[src/rtl/kronos_types.sv]
// Shared types and constants for the Kronos writeback stage.
package kronos_types;

  // Memory access width carried in the data_size field of the EX result.
  typedef enum logic [1:0] {
    BYTE = 2'd0,
    HALF = 2'd1,
    WORD = 2'd2
  } data_size_e;

  // Trap causes raised by the writeback stage itself.
  localparam logic [3:0] EXC_LD_MISALIGN = 4'd4;
  localparam logic [3:0] EXC_ST_MISALIGN = 4'd6;

  // EX -> WB pipeline payload.
  typedef struct packed {
    logic [31:0] result1;      // ALU value, link value or store data
    logic [31:0] result2;      // effective address or branch target
    logic [4:0]  rd;
    logic        rd_write;
    logic        branch;
    logic        branch_cond;
    logic        ld;
    logic        st;
    logic [1:0]  data_size;
    logic        data_uns;
    logic        except;
    logic [3:0]  excause;
  } pipeEXWB_t;

  // Writeback sequencing states.
  typedef enum logic [1:0] {
    IDLE  = 2'd0,
    LOAD  = 2'd1,
    STORE = 2'd2
  } wb_state_e;

  // Halves need an even address, words (and the unused size code) need a
  // 4-byte aligned address; bytes are always aligned.
  function automatic logic is_misaligned(input logic [1:0] size, input logic [1:0] addr_lo);
    logic mis;
    mis = 1'b0;
    if (size == HALF) begin
      mis = addr_lo[0];
    end else if (size != BYTE) begin
      mis = (addr_lo != 2'b00);
    end
    return mis;
  endfunction

endpackage

[src/rtl/kronos_lsu_align.sv]
// Byte-lane steering for the data bus: store data/mask placement and
// load data extraction with sign or zero extension.
module kronos_lsu_align
  import kronos_types::*;
(
  input  logic [1:0]  addr_lo,
  input  logic [1:0]  size,
  input  logic        uns,
  input  logic [31:0] st_data,
  input  logic [31:0] rd_data,
  output logic [31:0] wr_data,
  output logic [3:0]  mask,
  output logic [31:0] ld_data
);

  logic [4:0]  shamt;
  logic [31:0] rd_shifted;

  assign shamt = {addr_lo, 3'b000};

  // Place store data in its lanes and pick out the addressed load lanes.
  always_comb begin
    wr_data    = st_data << shamt;
    rd_shifted = rd_data >> shamt;
    case (size)
      BYTE: begin
        mask    = 4'b0001 << addr_lo;
        ld_data = uns ? {24'h0, rd_shifted[7:0]} : {{24{rd_shifted[7]}}, rd_shifted[7:0]};
      end
      HALF: begin
        mask    = 4'b0011 << addr_lo;
        ld_data = uns ? {16'h0, rd_shifted[15:0]} : {{16{rd_shifted[15]}}, rd_shifted[15:0]};
      end
      default: begin
        mask    = 4'b1111;
        ld_data = rd_shifted;
      end
    endcase
  end

endmodule

[src/rtl/kronos_wb.sv]
// Kronos writeback stage: register writeback, branch redirect, trap report
// and a single outstanding load/store on the data bus.
module kronos_wb
  import kronos_types::*;
(
  input  logic        clk,
  input  logic        rst,
  input  pipeEXWB_t   execute,
  input  logic        pipe_in_vld,
  output logic        pipe_in_rdy,
  output logic        regwr_en,
  output logic [4:0]  regwr_sel,
  output logic [31:0] regwr_data,
  output logic        branch_vld,
  output logic [31:0] branch_target,
  output logic        data_req,
  output logic        data_wr_en,
  output logic [31:0] data_addr,
  output logic [31:0] data_wr_data,
  output logic [3:0]  data_mask,
  input  logic        data_ack,
  input  logic [31:0] data_rd_data,
  output logic        trap_vld,
  output logic [3:0]  trap_cause
);

  wb_state_e   state, state_nxt;
  logic        accept;
  logic        misaligned;

  logic        regwr_en_nxt, branch_vld_nxt, trap_vld_nxt;
  logic [4:0]  regwr_sel_nxt;
  logic [31:0] regwr_data_nxt, branch_target_nxt;
  logic        data_req_nxt, data_wr_en_nxt;
  logic [31:0] data_addr_nxt, data_wr_data_nxt;
  logic [3:0]  data_mask_nxt, trap_cause_nxt;

  // Destination of the outstanding load, captured at accept.
  logic [4:0]  ld_rd, ld_rd_nxt;
  logic        ld_rd_write, ld_rd_write_nxt;
  logic [1:0]  ld_size, ld_size_nxt;
  logic        ld_uns, ld_uns_nxt;

  logic [1:0]  align_addr, align_size;
  logic        align_uns;
  logic [31:0] align_wr_data, align_ld_data;
  logic [3:0]  align_mask;

  assign pipe_in_rdy = (state == IDLE) && !rst;
  assign accept      = pipe_in_vld && pipe_in_rdy;
  assign misaligned  = is_misaligned(execute.data_size, execute.result2[1:0]);

  // In IDLE the aligner sees the incoming op; while a load is pending it
  // sees the captured load context so the returned data is extracted.
  assign align_addr = (state == IDLE) ? execute.result2[1:0] : data_addr[1:0];
  assign align_size = (state == IDLE) ? execute.data_size    : ld_size;
  assign align_uns  = (state == IDLE) ? execute.data_uns     : ld_uns;

  kronos_lsu_align u_align (
    .addr_lo (align_addr),
    .size    (align_size),
    .uns     (align_uns),
    .st_data (execute.result1),
    .rd_data (data_rd_data),
    .wr_data (align_wr_data),
    .mask    (align_mask),
    .ld_data (align_ld_data)
  );

  // Next-state and next-output decode.
  always_comb begin
    // NOTE: every target gets a default first so no path can infer a latch;
    // pulses default low, everything else holds its registered value.
    state_nxt         = state;
    regwr_en_nxt      = 1'b0;
    regwr_sel_nxt     = regwr_sel;
    regwr_data_nxt    = regwr_data;
    branch_vld_nxt    = 1'b0;
    branch_target_nxt = branch_target;
    data_req_nxt      = data_req;
    data_wr_en_nxt    = data_wr_en;
    data_addr_nxt     = data_addr;
    data_wr_data_nxt  = data_wr_data;
    data_mask_nxt     = data_mask;
    trap_vld_nxt      = 1'b0;
    trap_cause_nxt    = trap_cause;
    ld_rd_nxt         = ld_rd;
    ld_rd_write_nxt   = ld_rd_write;
    ld_size_nxt       = ld_size;
    ld_uns_nxt        = ld_uns;

    unique case (state)
      IDLE: begin
        if (accept) begin
          if (execute.except) begin
            trap_vld_nxt   = 1'b1;
            trap_cause_nxt = execute.excause;
          end else if ((execute.ld || execute.st) && misaligned) begin
            trap_vld_nxt   = 1'b1;
            trap_cause_nxt = execute.ld ? EXC_LD_MISALIGN : EXC_ST_MISALIGN;
          end else if (execute.ld) begin
            state_nxt       = LOAD;
            data_req_nxt    = 1'b1;
            data_wr_en_nxt  = 1'b0;
            data_addr_nxt   = execute.result2;
            data_mask_nxt   = align_mask;
            ld_rd_nxt       = execute.rd;
            ld_rd_write_nxt = execute.rd_write;
            ld_size_nxt     = execute.data_size;
            ld_uns_nxt      = execute.data_uns;
          end else if (execute.st) begin
            state_nxt        = STORE;
            data_req_nxt     = 1'b1;
            data_wr_en_nxt   = 1'b1;
            data_addr_nxt    = execute.result2;
            data_wr_data_nxt = align_wr_data;
            data_mask_nxt    = align_mask;
          end else begin
            // Plain ALU / jump: link write and redirect may coincide.
            regwr_en_nxt      = execute.rd_write && (execute.rd != 5'd0);
            regwr_sel_nxt     = execute.rd;
            regwr_data_nxt    = execute.result1;
            branch_vld_nxt    = execute.branch && (!execute.branch_cond || execute.result1[0]);
            branch_target_nxt = execute.result2;
          end
        end
      end
      LOAD: begin
        if (data_ack) begin
          state_nxt      = IDLE;
          data_req_nxt   = 1'b0;
          regwr_en_nxt   = ld_rd_write && (ld_rd != 5'd0);
          regwr_sel_nxt  = ld_rd;
          regwr_data_nxt = align_ld_data;
        end
      end
      STORE: begin
        if (data_ack) begin
          state_nxt      = IDLE;
          data_req_nxt   = 1'b0;
          data_wr_en_nxt = 1'b0;
        end
      end
      default: state_nxt = IDLE;
    endcase
  end

  // State and registered outputs; reset aborts any bus transaction.
  always_ff @(posedge clk) begin
    if (rst) begin
      // NOTE: sequential state uses non-blocking assignments so every
      // register samples pre-edge values regardless of statement order.
      state         <= IDLE;
      regwr_en      <= 1'b0;
      regwr_sel     <= 5'd0;
      regwr_data    <= 32'h0;
      branch_vld    <= 1'b0;
      branch_target <= 32'h0;
      data_req      <= 1'b0;
      data_wr_en    <= 1'b0;
      data_addr     <= 32'h0;
      data_wr_data  <= 32'h0;
      data_mask     <= 4'h0;
      trap_vld      <= 1'b0;
      trap_cause    <= 4'h0;
      ld_rd         <= 5'd0;
      ld_rd_write   <= 1'b0;
      ld_size       <= 2'd0;
      ld_uns        <= 1'b0;
    end else begin
      state         <= state_nxt;
      regwr_en      <= regwr_en_nxt;
      regwr_sel     <= regwr_sel_nxt;
      regwr_data    <= regwr_data_nxt;
      branch_vld    <= branch_vld_nxt;
      branch_target <= branch_target_nxt;
      data_req      <= data_req_nxt;
      data_wr_en    <= data_wr_en_nxt;
      data_addr     <= data_addr_nxt;
      data_wr_data  <= data_wr_data_nxt;
      data_mask     <= data_mask_nxt;
      trap_vld      <= trap_vld_nxt;
      trap_cause    <= trap_cause_nxt;
      ld_rd         <= ld_rd_nxt;
      ld_rd_write   <= ld_rd_write_nxt;
      ld_size       <= ld_size_nxt;
      ld_uns        <= ld_uns_nxt;
    end
  end

endmodule

[config.mk]
export PLATFORM = asap7
export DESIGN_NAME = kronos_wb
export DESIGN_NICKNAME = d
export VERILOG_FILES = /design/src/rtl/kronos_types.sv /design/src/rtl/kronos_lsu_align.sv /design/src/rtl/kronos_wb.sv
export SDC_FILE = /design/constraint.sdc
export NUM_CORES = 1
export LEC_CHECK = 0
export ABC_AREA = 1
export BUFFER_PORTS_ARGS = -buffer_cell BUFx2_ASAP7_75t_R
export CAP_MARGIN = 20
export CORE_MARGIN = 1
export CORE_UTILIZATION = 30
export CORNER = WC
export DETAILED_ROUTE_END_ITERATION = 8
export PLACE_DENSITY = 0.63
export RECOVER_POWER = 25
export SYNTH_ARGS = -nofsm -noshare
export SYNTH_HDL_FRONTEND = slang
export SYNTH_SLANG_ARGS = --single-unit
[constraint.sdc]
# times in ps, capacitances in fF
create_clock -name clk -period 565 [get_ports clk]
set_clock_uncertainty 15 [all_clocks]
set_input_delay 113 -clock clk [delete_from_list [all_inputs] [get_ports clk]]
set_output_delay 113 -clock clk [all_outputs]
set_load 1 [all_outputs]
* Word-level counts from Yosys, hierarchy flattened *
Cells that the tools add are included.

operators by class
  mux-type cells = 58
  reduce and logical (&&, ||, !) cells = 33
  bitwise gates (word level) = 6
  shift-type cells = 4
  eq/ne operators = 13

operator list
  cell                   number
  $mux W32               10
  $pmux W32 S2           2
  $shl A32 B5 Y32        1
  $shr A32 B5 Y32        1
  $mux W5                6
  $reduce_and A6 Y1      4
  $mux W1                21
  $mux W2                9
  $mux W4                4
  $reduce_and A5 Y1      3
  $ne A2 B2 Y1 const B   7
  $reduce_bool A2 Y1     7
  $pmux W5 S2            1
  $reduce_bool A5 Y1     2
  $pmux W4 S2            1
  $reduce_and A7 Y1      1
  $reduce_or A7 Y1       1
  $eq A2 B1 Y1 const B   3
  $logic_and A1 B1 Y1    6
  $not A1 Y1             6
  $pmux W1 S2            3
  $logic_not A2 Y1       2
  $pmux W2 S2            1
  $shl A1 B2 Y4 const A  1
  9 further kinds        11

storage, ports and cells
  logic and storage cells = 131
  input port bits = 118
  register bits after elaboration = 157
  output and inout bits = 147

* Longest topological paths before layout *
Gate-level depths: netlist of the first run.

  depth in word-level cells = 8
  gate-level depth with buffers = 10

* By module *
From an unflattened synthesis of the first run, not the netlist that was laid out.

second synthesis, totals
  cell total of the unflattened synthesis = 1,172
  area, all modules = 140.070 um^2

modules (own cells, without submodules)
  module            area each (um^2)  cells an instance  instances
  kronos_wb         115.080           915                1
  kronos_lsu_align  24.990            257                1

* Least setup slack after synthesis of the first run *
Ideal clock, no wire load.

  path type = register to register
  start = register state[1]
  end = register regwr_data[1]
  buffers on the path = 2
  required time = 520.1 ps
  setup time = 29.9 ps
  stages on the path, launching flop included = 11
  clock period less this slack = 493.5 ps
  data arrival time = 448.6 ps
  slack = 71.5 ps
  path through = DFFHQNx1 NAND2x2 NOR2x1 NOR2x1 BUFx3 BUFx3 NAND2x1 AO21x1 AOI21x1 OAI21x1 AOI21x1

between the ends
  longest elaborated chain between the ends = 7

RTL lines
  item                                line                                            source
  start, declared                     kronos_wb.sv:27                                 wb_state_e state, state_nxt;
  start signal, assigned              kronos_wb.sv:171                                state <= state_nxt;
  $logic_not A2 Y1                    --
  $mux W2                             kronos_wb.sv:55                                 assign align_addr = (state == IDLE) ? execute.result2[1:0] : data_addr[1:0];
  $shr A32 B5 Y32                     kronos_lsu_align.sv:24                          rd_shifted = rd_data >> shamt;
  $mux W32, on equally long branches  kronos_lsu_align.sv:32, kronos_lsu_align.sv:28
  $pmux W32 S2                        kronos_lsu_align.sv:25                          case (size)
  $mux W32                            kronos_wb.sv:129                                if (data_ack) begin
  $pmux W32 S2                        kronos_wb.sv:92                                 unique case (state)
  end signal, assigned                kronos_wb.sv:174                                regwr_data <= regwr_data_nxt;
  end, declared                       kronos_wb.sv:13                                 output logic [31:0] regwr_data,

Several ways; a longest one is shown, not always the timed one. The select of a mux whose other input is x is not followed.
A chain may end at the register's enable or synchronous reset.

* Worst setup path after layout of the first run *
  start = register state[1]
  end = register data_wr_data[19]

between the ends
  longest elaborated chain between the ends = 4

RTL lines
  item                                                                     line                                               source
  $logic_not A2 Y1 *                                                       kronos_wb.sv:49, kronos_wb.sv:55, kronos_wb.sv:92
  parallel branches: the longest is 3 deep, another holds $shl A32 B5 Y32  --
  end signal, assigned                                                     kronos_wb.sv:180                                   data_wr_data <= data_wr_data_nxt;
  end, declared                                                            kronos_wb.sv:19                                    output logic [31:0] data_wr_data,

Every way passes the cells marked *.

==> impl_results.html, run 1 <==
<table>
<tr><th>Metric</th><th>Value</th></tr>
<tr><th colspan="2">Status</th></tr>
<tr><td>Result of the run</td><td>completed</td></tr>
<tr><th colspan="2">Global routing</th></tr>
<tr><td>Overall fraction of global-route tracks in use</td><td>between 8 and 9%</td></tr>
<tr><td>Residual overflow from global routing</td><td>0</td></tr>
<tr><td>Pin count of the biggest net entering global routing</td><td>46</td></tr>
<tr><td>Global-route wire length before repair</td><td>around 5300 µm</td></tr>
<tr><td>Vias in the first global route</td><td>~9.2k</td></tr>
<tr><th colspan="2">Setup path</th></tr>
<tr><td>WP data arrival</td><td>about 630 ps</td></tr>
<tr><td>Crit path cell chain</td><td>BUFx5 &gt; AOI21x1 &gt; NOR2x1 &gt; BUFx6f &gt; NOR2x1 &gt; AO22x1 &gt; AOI21x1 &gt; AOI21x1</td></tr>
<tr><td>Top delay family on crit path</td><td>compound AO/OA/AOI/OAI gates</td></tr>
<tr><td>Cell with the biggest individual delay on the critical path</td><td>DFFHQNx2_ASAP7_75t_R</td></tr>
<tr><td>Crit path launch type</td><td>flop</td></tr>
<tr><td>Data required time at the worst endpoint</td><td>654 ps</td></tr>
<tr><td>Kind of end point of the critical path</td><td>flop</td></tr>
<tr><td>Max stage delay on crit path</td><td>101 ps</td></tr>
<tr><td>Setup Crit Path Kind</td><td>reg -&gt; reg</td></tr>
<tr><td>Critical path buffers and inverters</td><td>2</td></tr>
<tr><td>Most common cell type on the critical path</td><td>AOI21x1_ASAP7_75t_R</td></tr>
<tr><td>Critical-path maximum fanout</td><td>39</td></tr>
<tr><th colspan="2">Routing</th></tr>
<tr><td>Detail-routed net length per standard cell</td><td>around 2.5 µm</td></tr>
<tr><td>Overall via count from detail_route</td><td>10.4k</td></tr>
<tr><td>Antenna-violating nets left</td><td>0</td></tr>
<tr><td>DRT Wirelength</td><td>between 3000 and 4000 µm</td></tr>
<tr><td>Router iterations before antenna repair</td><td>3</td></tr>
<tr><td>Number of vias per cell after detailed routing</td><td>roughly 7.1</td></tr>
<tr><td>DRC violations left</td><td>0</td></tr>
<tr><td>Number of DRC markers in iteration 0</td><td>slightly below 200</td></tr>
<tr><th colspan="2">Placed design</th></tr>
<tr><td>Final weighted congestion in routability-driven placement</td><td>between 0.5 and 0.6</td></tr>
<tr><td>Final HPWL from detailed placement</td><td>roughly 2900 µm</td></tr>
<tr><td>Placed cells</td><td>1434</td></tr>
<tr><td>Port Buffers</td><td>around 260</td></tr>
<tr><th colspan="2">Yosys</th></tr>
<tr><td>Top post-synthesis cells by count</td><td>190 x INVx1_ASAP7_75t_R, 168 x OA21x2_ASAP7_75t_R, 157 x DFFHQNx1_ASAP7_75t_R, 108 x OAI21x1_ASAP7_75t_R, 101 x AOI21x1_ASAP7_75t_R</td></tr>
<tr><td>Number of warning messages in the yosys log</td><td>1</td></tr>
<tr><td>Cell types with the largest area share after synthesis</td><td>DFFHQNx1_ASAP7_75t_R 36%, OA21x2_ASAP7_75t_R 14%, OAI21x1_ASAP7_75t_R 10%</td></tr>
<tr><td>Synthesized netlist cell count</td><td>1061</td></tr>
<tr><td>Share of synthesized area occupied by flip-flops and latches</td><td>a little over a third</td></tr>
<tr><td>Yosys cell types</td><td>27</td></tr>
<tr><td>Most common flop cell mapped by yosys</td><td>DFFHQNx1_ASAP7_75t_R</td></tr>
<tr><td>Share of synthesized registers carrying an async set or reset</td><td>0%</td></tr>
<tr><td>Mapped Nets</td><td>around 1.2k</td></tr>
<tr><td>Post-Synthesis Cell Area</td><td>about 130 µm²</td></tr>
<tr><td>Total of flip-flops plus latches after synthesis</td><td>about 160</td></tr>
<tr><td>Most repeated cell in the gate-level netlist after synthesis</td><td>INVx1_ASAP7_75t_R</td></tr>
<tr><td>Avg Inst Size Synth</td><td>0.119 µm²</td></tr>
<tr><td>Top-area cell type share of the netlist area</td><td>36.2%</td></tr>
<tr><td>Post-synth top area cell</td><td>DFFHQNx1_ASAP7_75t_R</td></tr>
<tr><th colspan="2">Job</th></tr>
<tr><td>Number of max-capacitance violations reported</td><td>0</td></tr>
<tr><th colspan="2">Timing</th></tr>
<tr><td>Fin Setup TNS</td><td>0 ps</td></tr>
<tr><td>Headroom to the max-slew limit</td><td>~34%</td></tr>
<tr><td>Final number of max-transition violations</td><td>0</td></tr>
<tr><td>Unrepaired setup endpoints after global routing</td><td>no</td></tr>
<tr><td>Final number of setup-violating endpoints</td><td>0</td></tr>
<tr><td>Fmax</td><td>around 1800 MHz</td></tr>
<tr><td>Transition at the pin with the smallest max-transition slack</td><td>around 210 ps</td></tr>
<tr><td>Fin crit share</td><td>a little over nine tenths</td></tr>
<tr><td>Hold Vio Cnt, Final</td><td>0</td></tr>
<tr><td>Clock period minus worst slack</td><td>541 ps</td></tr>
<tr><th colspan="2">Final layout</th></tr>
<tr><td>Diode insertion count for antenna repair</td><td>0</td></tr>
<tr><td>Non-Filler Instances</td><td>between 1k and 1.5k</td></tr>
<tr><td>Layout Area Growth over Synthesis</td><td>22.1%</td></tr>
<tr><td>Share of post-route cells with drive strength above 1</td><td>about two fifths</td></tr>
<tr><td>Layout net count</td><td>1422</td></tr>
<tr><th colspan="2">Clocking</th></tr>
<tr><td>TritonCTS Sinks</td><td>about 160</td></tr>
<tr><td>CTS max path bufs</td><td>2</td></tr>
<tr><td>TritonCTS clock tree</td><td>done</td></tr>
<tr><td>Skew-Pair Late Insertion Delay</td><td>around 130 ps</td></tr>
<tr><td>CTS Buf Count</td><td>17</td></tr>
<tr><td>H-tree depth</td><td>4</td></tr>
<tr><td>Clock transition at the register clock pins on the worst setup and hold paths after CTS</td><td>around 25 ps</td></tr>
<tr><td>Cell at the root of the clock tree</td><td>BUFx4_ASAP7_75t_R</td></tr>
<tr><td>Post-CTS setup repair buffer count</td><td>0</td></tr>
<tr><th colspan="2">Die</th></tr>
<tr><td>Row cnt</td><td>between 70 and 80</td></tr>
<tr><td>Effective utilization at floorplan</td><td>between 30% and 40%</td></tr>
<tr><td>Top Ports</td><td>265</td></tr>
<tr><td>Core region area</td><td>between 400 and 500 µm²</td></tr>
<tr><td>Die extent in y</td><td>approximately 23 µm</td></tr>
<tr><td>Die Width</td><td>between 20 and 25 µm</td></tr>
<tr><td>Area of the die</td><td>508 µm²</td></tr>
<tr><th colspan="2">Pwr</th></tr>
<tr><td>Leakage power of the design</td><td>roughly 2100 nW</td></tr>
<tr><td>Power Density</td><td>roughly 4300 mW/mm²</td></tr>
<tr><td>Largest voltage drop on the vdd net</td><td>around 1.7 mV</td></tr>
<tr><td>Final total power</td><td>0.000666 W</td></tr>
<tr><th colspan="2">Hold path</th></tr>
<tr><td>Path type of the worst min-delay path</td><td>in -&gt; reg</td></tr>
</table>
[timing repair]
item	4_1_cts	5_1_grt
hold buffers	0	1
hold endpoints to repair	0	1
resized for setup	1	1
endpoints found under the setup margin	8	3
[worst paths after layout]
path,start,slack [ps],to,cells past startpoint
worst min-delay path,execute[66],11,data_wr_data[16]$_SDFFE_PP0P_,3
worst max register to register,state[1]$_SDFFE_PP0P_,24,data_wr_data[19]$_SDFFE_PP0P_,8
worst max-delay path,state[1]$_SDFFE_PP0P_,24,data_wr_data[19]$_SDFFE_PP0P_,8
worst min register to register,ld_rd_write$_SDFFE_PP0P_,63,ld_rd_write$_SDFFE_PP0P_,1
[state kept, by name, indices dropped and copies added (netlist names), 2 cells and up]
signal / cells
branch_target: 32
ld_rd: 5
state: 2
trap_cause: 4
regwr_sel: 5
data_wr_data: 32
ld_size: 2
regwr_data: 32
data_addr: 32
data_mask: 4
[per-layer routing]
metal	GRT usage, %	wire [µm]
M7	0	0
M6	0	0
M5	3.22	192
M4	3.49	373
M3	15.3	1580
M2	19.7	1470
[logic make-up after synthesis]
logic type	Yosys count	share of synthesized area, %
DFF	157	36.2
and+or+nand+nor	146	10.6
buffers and inverters	268	11.4
AOI/OAI and AO/OA	490	41.8
[tightest hold or removal path, stage by stage]
cell and delay, ps:
BUFx2_ASAP7_75t_R 30, AOI21x1_ASAP7_75t_R 19, AOI21x1_ASAP7_75t_R 13
[final cells by class]
cell class,count,area [µm²]
clock buffers,26,5.70
clock inverters,6,1.02
fillers,2087,260
inverters,195,8.69
multi-input cells,636,66.3
flip-flops and latches,157,45.8
well taps,150,4.37
repair buffers,297,22.6
[placed cells by master, fill, tap and decap left out, types with 17 or more instances in the layout]
cell type | netlist | final
BUFx2_ASAP7_75t_R | 49 | 278
INVx1_ASAP7_75t_R | 190 | 186
OA21x2_ASAP7_75t_R | 168 | 168
DFFHQNx1_ASAP7_75t_R | 157 | 156
OAI21x1_ASAP7_75t_R | 108 | 108
AOI21x1_ASAP7_75t_R | 101 | 101
AO21x1_ASAP7_75t_R | 90 | 90
NOR2x1_ASAP7_75t_R | 69 | 70
NAND2x1_ASAP7_75t_R | 28 | 28
AND2x2_ASAP7_75t_R | 27 | 26
BUFx10_ASAP7_75t_R | 0 | 17
[where the power goes]
group          internal, W  switching, W  total (W)  leakage, nW
Sequential        0.000270    0.00000249   0.000273          401
Combinational    0.0000490     0.0000626   0.000113         1530
Clock             0.000172      0.000107   0.000280          129
[metrics by stage]
step,hold WS (ps),utilization (%),worst slack (ps),cell area (µm²)
floorplan,59.3,-,71.5,126
global placement,62.9,35.6,-4.45,148
detailed placement,63.4,35.6,-8.80,148
CTS,0.123,37.2,17.0,154
global route,1.76,37.3,7.03,154
finish,10.8,37.3,23.9,154
Power figures use the tool's default switching activity.
==> run 2, diff against run 1 <==
--- a/config.mk
+++ b/config.mk
@@ -10,8 +10,8 @@
 export CAP_MARGIN = 20
 export CORE_MARGIN = 1
-export CORE_UTILIZATION = 30
+export CORE_UTILIZATION = 28
 export CORNER = WC
 export DETAILED_ROUTE_END_ITERATION = 8
-export PLACE_DENSITY = 0.63
+export PLACE_DENSITY = 0.6
 export RECOVER_POWER = 25
 export SYNTH_ARGS = -nofsm -noshare
--- a/constraint.sdc
+++ b/constraint.sdc
@@ -4,3 +4,3 @@
 set_input_delay 113 -clock clk [delete_from_list [all_inputs] [get_ports clk]]
 set_output_delay 113 -clock clk [all_outputs]
-set_load 1 [all_outputs]
+set_load 10 [all_outputs]
==> run 2 against run 1 <==
Compared with the run above: sequential power is essentially flat; global-route usage fell by 0.13 points; die area up 6.5%; worst setup slack worse by 7.8 ps; maximum frequency is 1.4% lower; routed wire length rose by 3.1%; sequential share of layout area about the same; clock power fell by 16%; critical path depth rose by 1; cell count is 1.2% higher; critical endpoint is now regwr_data[16]$_SDFFE_PP0P_.
==> impl_results.html, run 2 (synthesis gave the netlist of run 1 again) <==
<table>
<tr><th>Metric</th><th>Value</th></tr>
<tr><th colspan="2">Setup path</th></tr>
<tr><td>Critical-path maximum fanout</td><td>22 (-44%)</td></tr>
<tr><td>Cell with the biggest individual delay on the critical path</td><td>DFFHQNx2_ASAP7_75t_R</td></tr>
<tr><td>Max stage delay on crit path</td><td>101 ps (about the same)</td></tr>
<tr><td>Kind of end point of the critical path</td><td>flop</td></tr>
<tr><td>WP data arrival</td><td>640 ps (+10 ps)</td></tr>
<tr><td>Crit path launch type</td><td>flop</td></tr>
<tr><td>Setup slack, reg-to-reg</td><td>16 ps (-8 ps)</td></tr>
<tr><td>Most common cell type on the critical path</td><td>AOI21x1_ASAP7_75t_R</td></tr>
<tr><td>Crit path cell chain</td><td>BUFx2 &gt; AOI21x1 &gt; AOI21x1 &gt; BUFx6f &gt; AOI21x1 &gt; OAI21x1 &gt; NAND2x2 &gt; OAI21x1 &gt; AOI21x1</td></tr>
<tr><td>Data required time at the worst endpoint</td><td>657 ps (+2 ps)</td></tr>
<tr><td>Setup Crit Path Kind</td><td>reg -&gt; reg</td></tr>
<tr><td>RR Startpoint</td><td>state[1]$_SDFFE_PP0P_</td></tr>
<tr><td>Critical register-to-register path endpoint</td><td>regwr_data[16]$_SDFFE_PP0P_</td></tr>
<tr><td>Reg2reg path depth</td><td>9 (+1)</td></tr>
<tr><th colspan="2">Hold path</th></tr>
<tr><td>Capture endpoint of the worst hold path</td><td>branch_vld$_SDFF_PP0_</td></tr>
<tr><td>Worst hold path stage count</td><td>3 (unchanged)</td></tr>
<tr><td>Worst hold start</td><td>execute[8]</td></tr>
<tr><td>Path type of the worst min-delay path</td><td>in -&gt; reg</td></tr>
<tr><th colspan="2">Routing</th></tr>
<tr><td>Number of vias per cell after detailed routing</td><td>6.92 (-2.5%)</td></tr>
<tr><td>Number of DRC markers in iteration 0</td><td>215 (+9.1%)</td></tr>
<tr><td>DRC violations left</td><td>0 (unchanged)</td></tr>
<tr><td>DRT Wirelength</td><td>3730 µm (+3.1%)</td></tr>
<tr><td>Antenna-violating nets left</td><td>0 (unchanged)</td></tr>
<tr><td>Overall via count from detail_route</td><td>10.3k (-1.4%)</td></tr>
<tr><td>Detail-routed net length per standard cell</td><td>2.51 µm (+1.9%)</td></tr>
<tr><td>Router iterations before antenna repair</td><td>4 (+1)</td></tr>
<tr><th colspan="2">Placed design</th></tr>
<tr><td>Port Buffers</td><td>264 (unchanged)</td></tr>
<tr><td>Cell Area, Placed</td><td>148 µm² (+0.44%)</td></tr>
<tr><td>Final weighted congestion in routability-driven placement</td><td>0.561 (-1.3%)</td></tr>
<tr><td>Final HPWL from detailed placement</td><td>2970 µm (+3.5%)</td></tr>
<tr><th colspan="2">Timing</th></tr>
<tr><td>Clock period minus worst slack</td><td>549 ps (+7.85 ps)</td></tr>
<tr><td>Final number of setup-violating endpoints</td><td>0 (unchanged)</td></tr>
<tr><td>Headroom to the max-slew limit</td><td>29.5% (-4.7 points)</td></tr>
<tr><td>Fin Hold WS</td><td>18.3 ps (+7.52 ps)</td></tr>
<tr><td>Transition at the pin with the smallest max-transition slack</td><td>225 ps (+15.0 ps)</td></tr>
<tr><td>Hold Vio Cnt, Final</td><td>0 (unchanged)</td></tr>
<tr><td>Unrepaired setup endpoints after global routing</td><td>yes</td></tr>
<tr><td>Fin crit share</td><td>97.2% (+1.4 points)</td></tr>
<tr><td>Fmax</td><td>1820 MHz (-1.4%)</td></tr>
<tr><td>Final number of max-transition violations</td><td>0 (unchanged)</td></tr>
<tr><td>Fin Setup TNS</td><td>0 ps (unchanged)</td></tr>
<tr><th colspan="2">Clocking</th></tr>
<tr><td>H-tree depth</td><td>4 (unchanged)</td></tr>
<tr><td>CTS max path bufs</td><td>2 (unchanged)</td></tr>
<tr><td>CTS Buf Count</td><td>17 (unchanged)</td></tr>
<tr><td>Skew-Pair Late Insertion Delay</td><td>132 ps (+3 ps)</td></tr>
<tr><td>TritonCTS clock tree</td><td>done</td></tr>
<tr><td>Clock transition at the register clock pins on the worst setup and hold paths after CTS</td><td>25 ps (about the same)</td></tr>
<tr><td>Post-CTS setup repair buffer count</td><td>0 (unchanged)</td></tr>
<tr><td>TritonCTS Sinks</td><td>157 (unchanged)</td></tr>
<tr><td>Cell at the root of the clock tree</td><td>BUFx4_ASAP7_75t_R</td></tr>
<tr><th colspan="2">Final layout</th></tr>
<tr><td>Most common library cell in the layout ignoring fill and taps</td><td>BUFx2_ASAP7_75t_R</td></tr>
<tr><td>Layout Area Growth over Synthesis</td><td>22.3%</td></tr>
<tr><td>Post-layout util</td><td>34.6% (-2.7 points)</td></tr>
<tr><td>Layout net count</td><td>1435 (+0.91%)</td></tr>
<tr><td>Share of post-route cells with drive strength above 1</td><td>41.8% (+0.49 points)</td></tr>
<tr><td>Area of all placed cells without fillers</td><td>155 µm² (+0.15%)</td></tr>
<tr><td>Diode insertion count for antenna repair</td><td>0 (unchanged)</td></tr>
<tr><td># fillers</td><td>2216 (+6.2%)</td></tr>
<tr><td>Most used cells in the layout excluding fill and tap cells</td><td>289 x BUFx2_ASAP7_75t_R, 187 x INVx1_ASAP7_75t_R, 168 x OA21x2_ASAP7_75t_R</td></tr>
<tr><th colspan="2">Die</th></tr>
<tr><td>Core region area</td><td>447 µm² (+7.8%)</td></tr>
<tr><td>Die Width</td><td>23.3 µm (+3.2%)</td></tr>
<tr><td>Row cnt</td><td>78 (+4.0%)</td></tr>
<tr><td>Area of the die</td><td>541 µm² (+6.5%)</td></tr>
<tr><td>Die extent in y</td><td>23.3 µm (+3.2%)</td></tr>
<tr><td>Top Ports</td><td>265 (unchanged)</td></tr>
<tr><td>Effective utilization at floorplan</td><td>28.3% (-2.2 points)</td></tr>
<tr><th colspan="2">Pwr</th></tr>
<tr><td>Final total power</td><td>0.000647 W (-2.8%)</td></tr>
<tr><td>Leakage power of the design</td><td>2050 nW (-0.47%)</td></tr>
<tr><td>Largest voltage drop on the vdd net</td><td>2.30 mV (+32%)</td></tr>
<tr><td>Power Density</td><td>4180 mW/mm² (-2.9%)</td></tr>
<tr><th colspan="2">Global routing</th></tr>
<tr><td>Pin count of the biggest net entering global routing</td><td>44 (-4.3%)</td></tr>
<tr><td>Residual overflow from global routing</td><td>0 (unchanged)</td></tr>
<tr><td>Overall fraction of global-route tracks in use</td><td>8.34% (-0.13 points)</td></tr>
<tr><td>Vias in the first global route</td><td>9420 (+2.4%)</td></tr>
<tr><td>Global-route wire length before repair</td><td>5430 µm (+2.8%)</td></tr>
<tr><th colspan="2">Job</th></tr>
<tr><td>Number of max-capacitance violations reported</td><td>0 (unchanged)</td></tr>
<tr><th colspan="2">Status</th></tr>
<tr><td>Result of the run</td><td>completed</td></tr>
</table>
## run 2: timing repair
| action | CTS | global route |
|---|---|---|
| hold buffers | 6 | 4 |
| hold endpoints to repair | 6 | 4 |
| resized for setup | 0 | 1 |
| setup endpoints to repair | 0 | 1 |
## run 2: per-stage QoR
| step | instances | setup WS (ps) |
|---|---|---|
| 6_report | 1484 | 16.1 |
| 5_1_grt | 1484 | -0.977 |
| 4_1_cts | 1480 | 24.9 |
| 3_5_place_dp | 1444 | 26.0 |
| 3_3_place_gp | 1444 | 31.5 |
| 2_1_floorplan | 1061 | 33.9 |
## run 2: where the power goes
| group | switching (W) | internal, W |
|---|---|---|
| logic | 0.0000866 | 0.0000507 |
| clock network | 0.000108 | 0.000127 |
| registers | 0.00000253 | 0.000270 |
## run 2: per-layer routing
metal  wire length, µm  vias to the layer above  global-route usage, %
M1                   -                     3974                      -
M7                   0                        -                      0
M3                1690                      652                   15.6
M5                 144                        0                   2.15
M6                   0                        0                      0
M2                1440                     5498                   18.4
M4                 456                      140                   4.79
## run 2: area by class of cell
| type | count | area (µm²) | area share (%) |
|---|---|---|---|
| multi-input combinational | 636 | 66.3 | 42.8 |
| sequential | 157 | 45.8 | 29.6 |
| timing repair buffer | 310 | 23.7 | 15.3 |
| inverter | 195 | 8.68 | 5.61 |
| tap | 156 | 4.55 | 2.94 |
| clock buffer | 20 | 4.08 | 2.64 |
| clock inverter | 10 | 1.57 | 1.02 |
## run 2: critical path: cells and delay by family, from the launching register on
family | cells | cell delay (ps)
DFF | 1 | 101
and+or+nand+nor | 1 | 80
AOI/OAI and AO/OA | 6 | 195
buffers and inverters | 2 | 124
## run 2: worst max-delay path by stage
stage / from / endpoint / slack, ps / cells after the start
6_report: state[1]$_SDFFE_PP0P_ / regwr_data[16]$_SDFFE_PP0P_ / 16 / 9
5_1_grt: state[1]$_SDFFE_PP0P_ / regwr_data[16]$_SDFFE_PP0P_ / -1 / 9
4_1_cts: state[1]$_SDFFE_PP0P_ / data_wr_data[22]$_SDFFE_PP0P_ / 25 / 9
3_5_place_dp: state[1]$_SDFFE_PP0P_ / data_wr_data[22]$_SDFFE_PP0P_ / 26 / 9
3_3_place_gp: state[1]$_SDFFE_PP0P_ / data_wr_data[22]$_SDFFE_PP0P_ / 32 / 9
2_1_floorplan: state[1]$_SDFFE_PP0P_ / data_addr[10]$_SDFFE_PP0P_ / 34 / 9
==> run 3, diff against run 2 <==
Settings changed: ABC_AREA 1 to default.
==> run 3 against run 2 <==
Compared with the run above: clock-buffer cell count unchanged; first-iteration DRC count increased by 7.0%; routed wire length grew 3.0%; non-clock buffer count is 1 lower; maximum frequency rose by 0.91%; flip-flop and latch count is the same; hold slack lost 6.8 ps; critical endpoint is now pipe_in_rdy; largest cell class unchanged; largest power group is now clock.
==> impl_results.html, run 3 <==
<table>
<tr><th>Metric</th><th>Value</th></tr>
<tr><th colspan="2">Global routing</th></tr>
<tr><td>Global-route wire length before repair</td><td>5620 µm (+3.4%)</td></tr>
<tr><td>Pin count of the biggest net entering global routing</td><td>47 (+6.8%)</td></tr>
<tr><td>Residual overflow from global routing</td><td>0 (unchanged)</td></tr>
<tr><td>Vias in the first global route</td><td>9653 (+2.5%)</td></tr>
<tr><td>Overall fraction of global-route tracks in use</td><td>8.29% (-0.050 points)</td></tr>
<tr><th colspan="2">Timing</th></tr>
<tr><td>Hold Vio Cnt, Final</td><td>0 (unchanged)</td></tr>
<tr><td>Fin Hold WS</td><td>11.5 ps (-6.80 ps)</td></tr>
<tr><td>Final number of max-transition violations</td><td>0 (unchanged)</td></tr>
<tr><td>Fmax</td><td>1840 MHz (+0.91%)</td></tr>
<tr><td>Fin crit share</td><td>96.3% (-0.87 points)</td></tr>
<tr><td>Clock period minus worst slack</td><td>544 ps (-4.94 ps)</td></tr>
<tr><td>Fin Setup TNS</td><td>0 ps (unchanged)</td></tr>
<tr><td>Unrepaired setup endpoints after global routing</td><td>no</td></tr>
<tr><td>Final worst-path setup slack</td><td>21.0 ps (+4.94 ps)</td></tr>
<tr><td>Final number of setup-violating endpoints</td><td>0 (unchanged)</td></tr>
<tr><td>Transition at the pin with the smallest max-transition slack</td><td>207 ps (-18.7 ps)</td></tr>
<tr><td>Headroom to the max-slew limit</td><td>35.4% (+5.8 points)</td></tr>
<tr><th colspan="2">Yosys</th></tr>
<tr><td>Most common flop cell mapped by yosys</td><td>DFFHQNx1_ASAP7_75t_R</td></tr>
<tr><td>Post-synth top area cell</td><td>DFFHQNx1_ASAP7_75t_R</td></tr>
<tr><td>Share of synthesized registers carrying an async set or reset</td><td>0% (unchanged)</td></tr>
<tr><td>Yosys cell types</td><td>36 (+33%)</td></tr>
<tr><td>Most repeated cell in the gate-level netlist after synthesis</td><td>INVx1_ASAP7_75t_R</td></tr>
<tr><td>Top post-synthesis cells by count</td><td>169 x INVx1_ASAP7_75t_R, 161 x BUFx2_ASAP7_75t_R, 157 x DFFHQNx1_ASAP7_75t_R, 127 x OA211x2_ASAP7_75t_R, 84 x AND3x1_ASAP7_75t_R</td></tr>
<tr><td>Top-area cell type share of the netlist area</td><td>35.4% (-0.81 points)</td></tr>
<tr><td>Post-Synthesis Cell Area</td><td>129 µm² (+2.3%)</td></tr>
<tr><td>Number of warning messages in the yosys log</td><td>1 (unchanged)</td></tr>
<tr><td>Avg Inst Size Synth</td><td>0.117 µm² (-2.1%)</td></tr>
<tr><td>Mapped Nets</td><td>1227 (+4.1%)</td></tr>
<tr><td>Synthesized netlist cell count</td><td>1109 (+4.5%)</td></tr>
<tr><td>Cell types with the largest area share after synthesis</td><td>DFFHQNx1_ASAP7_75t_R 35%, OA211x2_ASAP7_75t_R 11%, BUFx2_ASAP7_75t_R 9.1%</td></tr>
<tr><td>Share of synthesized area occupied by flip-flops and latches</td><td>35.4% (-0.81 points)</td></tr>
<tr><td>Total of flip-flops plus latches after synthesis</td><td>157 (unchanged)</td></tr>
<tr><th colspan="2">Die</th></tr>
<tr><td>Die Width</td><td>23.5 µm (+1.0%)</td></tr>
<tr><td>Top Ports</td><td>265 (unchanged)</td></tr>
<tr><td>Effective utilization at floorplan</td><td>28.3% (about the same)</td></tr>
<tr><td>Die extent in y</td><td>23.5 µm (+1.0%)</td></tr>
<tr><td>Area of the die</td><td>552 µm² (+2.1%)</td></tr>
<tr><td>Core region area</td><td>457 µm² (+2.3%)</td></tr>
<tr><td>Row cnt</td><td>79 (+1.3%)</td></tr>
<tr><th colspan="2">Clocking</th></tr>
<tr><td>Cell at the root of the clock tree</td><td>BUFx8_ASAP7_75t_R</td></tr>
<tr><td>Skew-Pair Late Insertion Delay</td><td>117 ps (-15 ps)</td></tr>
<tr><td>TritonCTS Sinks</td><td>157 (unchanged)</td></tr>
<tr><td>TritonCTS clock tree</td><td>done</td></tr>
<tr><td>Clock transition at the register clock pins on the worst setup and hold paths after CTS</td><td>22 ps (-3 ps)</td></tr>
<tr><td>CTS max path bufs</td><td>2 (unchanged)</td></tr>
<tr><td>H-tree depth</td><td>4 (unchanged)</td></tr>
<tr><td>CTS Buf Count</td><td>17 (unchanged)</td></tr>
<tr><th colspan="2">Routing</th></tr>
<tr><td>Router iterations before antenna repair</td><td>4 (unchanged)</td></tr>
<tr><td>Total length of routed M4 wires</td><td>519 µm (+14%)</td></tr>
<tr><td>M3 wire len</td><td>1710 µm (+1.3%)</td></tr>
<tr><td>Overall via count from detail_route</td><td>10.6k (+3.6%)</td></tr>
<tr><td>DRC violations left</td><td>0 (unchanged)</td></tr>
<tr><td>DRT Wirelength</td><td>3840 µm (+3.0%)</td></tr>
<tr><td>Routed length on M2</td><td>1420 µm (-0.97%)</td></tr>
<tr><td>Antenna-violating nets left</td><td>0 (unchanged)</td></tr>
<tr><td>Detail-routed net length per standard cell</td><td>2.68 µm (+6.8%)</td></tr>
<tr><td>Number of DRC markers in iteration 0</td><td>230 (+7.0%)</td></tr>
<tr><td>Number of vias per cell after detailed routing</td><td>7.43 (+7.5%)</td></tr>
<tr><th colspan="2">Setup path</th></tr>
<tr><td>Critical-path maximum fanout</td><td>18 (-18%)</td></tr>
<tr><td>Crit path launch type</td><td>flop</td></tr>
<tr><td>WP data arrival</td><td>416 ps (-224 ps)</td></tr>
<tr><td>Kind of end point of the critical path</td><td>primary output</td></tr>
<tr><td>Data required time at the worst endpoint</td><td>437 ps (-220 ps)</td></tr>
<tr><td>Setup Crit Path Kind</td><td>reg -&gt; out</td></tr>
<tr><th colspan="2">Status</th></tr>
<tr><td>Result of the run</td><td>completed</td></tr>
<tr><th colspan="2">Hold path</th></tr>
<tr><td>Path type of the worst min-delay path</td><td>in -&gt; reg</td></tr>
<tr><th colspan="2">Final layout</th></tr>
<tr><td>Most common library cell in the layout ignoring fill and taps</td><td>BUFx2_ASAP7_75t_R</td></tr>
<tr><td>Storage cell area</td><td>45.8 µm² (about the same)</td></tr>
<tr><td>Area occupied by multi-input gates</td><td>62.3 µm² (-5.9%)</td></tr>
<tr><td>Area of all placed cells without fillers</td><td>153 µm² (-1.1%)</td></tr>
<tr><td>Layout net count</td><td>1377 (-4.0%)</td></tr>
<tr><td>Share of post-route cells with drive strength above 1</td><td>50.8% (+9.0 points)</td></tr>
<tr><td>Most used cells in the layout excluding fill and tap cells</td><td>293 x BUFx2_ASAP7_75t_R, 167 x INVx1_ASAP7_75t_R, 157 x DFFHQNx1_ASAP7_75t_R</td></tr>
<tr><td>Diode insertion count for antenna repair</td><td>0 (unchanged)</td></tr>
<tr><td># fillers</td><td>2187 (-1.3%)</td></tr>
<tr><td>Non-Filler Instances</td><td>1430 (-3.6%)</td></tr>
<tr><td>Layout Area Growth over Synthesis</td><td>18.3%</td></tr>
<tr><th colspan="2">Placed design</th></tr>
<tr><td>Placed cells</td><td>1397 (-3.3%)</td></tr>
<tr><td>Final weighted congestion in routability-driven placement</td><td>0.579 (+3.1%)</td></tr>
<tr><td>Worst setup timing slack at the placement stage</td><td>32.1 ps (+6.11 ps)</td></tr>
<tr><td>Port Buffers</td><td>264 (unchanged)</td></tr>
<tr><td>Final HPWL from detailed placement</td><td>2940 µm (-1.3%)</td></tr>
<tr><td>Cell Area, Placed</td><td>143 µm² (-3.6%)</td></tr>
<tr><th colspan="2">Pwr</th></tr>
<tr><td>Power Density</td><td>4810 mW/mm² (+15%)</td></tr>
<tr><td>Leakage power of the design</td><td>2190 nW (+6.8%)</td></tr>
<tr><td>Largest voltage drop on the vdd net</td><td>2.37 mV (+2.7%)</td></tr>
<tr><th colspan="2">Job</th></tr>
<tr><td>Number of max-capacitance violations reported</td><td>0 (unchanged)</td></tr>
</table>
[run 3: changes by cell type after synthesis, moves of 22 or more]
cell / before / now
NOR2x1_ASAP7_75t_R: 69 / 6
AO21x1_ASAP7_75t_R: 90 / 45
AO32x1_ASAP7_75t_R: 0 / 22
OR3x1_ASAP7_75t_R: 2 / 61
AND3x1_ASAP7_75t_R: 4 / 84
OAI21x1_ASAP7_75t_R: 108 / 2
AOI21x1_ASAP7_75t_R: 101 / 2
OA21x2_ASAP7_75t_R: 168 / 76
BUFx2_ASAP7_75t_R: 49 / 161
OA211x2_ASAP7_75t_R: 2 / 127
OR2x2_ASAP7_75t_R: 2 / 35
[run 3: repair_timing]
| item | in CTS | in global routing |
|---|---|---|
| cloned | 0 | 0 |
| hold buffers | 0 | 0 |
| setup buffers | 0 | 1 |
| resized for setup | 1 | 2 |
| pin swaps | 0 | 1 |
| endpoints found under the setup margin | 1 | 1 |
[run 3: path summary, 6_finish.rpt]
check                             from                       endpoint  slack [ps]  cells after the start
min                         execute[3]     trap_cause[3]$_SDFFE_PP0P_          11                      3
max reg2reg      state[0]$_SDFFE_PP0P_  data_wr_data[19]$_SDFFE_PP0P_          28                      6
min reg2reg  data_mask[0]$_SDFFE_PP0P_      data_mask[0]$_SDFFE_PP0P_          70                      1
max              state[0]$_SDFFE_PP0P_                    pipe_in_rdy          21                      4
[run 3: stage by stage]
step,power (W),util (%)
finish,0.000736,33.5
global route,0.000754,33.5
CTS,0.000739,33.4
detailed placement,0.000394,31.3
global placement,0.000394,31.3
floorplan,0.000367,-
[run 3: layer usage]
metal | vias to the layer above | share of wire (%) | global-route usage (%)
M1 | 4018 | - | -
M2 | 5671 | 37 | 17.6
M3 | 776 | 45 | 15.3
M4 | 166 | 14 | 4.79
M5 | 0 | 4.8 | 3.20
M6 | 0 | 0 | 0
M7 | - | 0 | 0
[run 3: cells by family after synthesis]
group	Yosys count	synth area share, %
buffers and inverters	347	16.5
AO/OA/AOI/OAI	319	28.1
AND/OR/NAND/NOR	285	19.9
flip-flops	157	35.4
XOR/XNOR	1	0.124
[run 3: worst max-delay path, stage by stage (launching register included)]
cell and delay [ps]:
DFFHQNx1_ASAP7_75t_R 107, AND2x6_ASAP7_75t_R 67, BUFx2_ASAP7_75t_R 43, AND2x2_ASAP7_75t_R 32, BUFx3_ASAP7_75t_R 44
[run 3: area by class of cell]
type	count	area share, %
multi-input combinational	605	40.7
clock inverter	12	2.09
sequential	157	29.9
tap	158	3.01
timing repair buffer	309	15.0
inverter	169	4.87
clock buffer	20	4.33
[run 3: report_power, final]
| group | switching [W] | internal (W) | leakage [nW] |
|---|---|---|---|
| combinational | 0.0000690 | 0.0000430 | 1610 |
| clock | 0.000136 | 0.000214 | 172 |
| sequential | 0.00000250 | 0.000270 | 401 |
| total | 0.000207 | 0.000526 | 2190 |
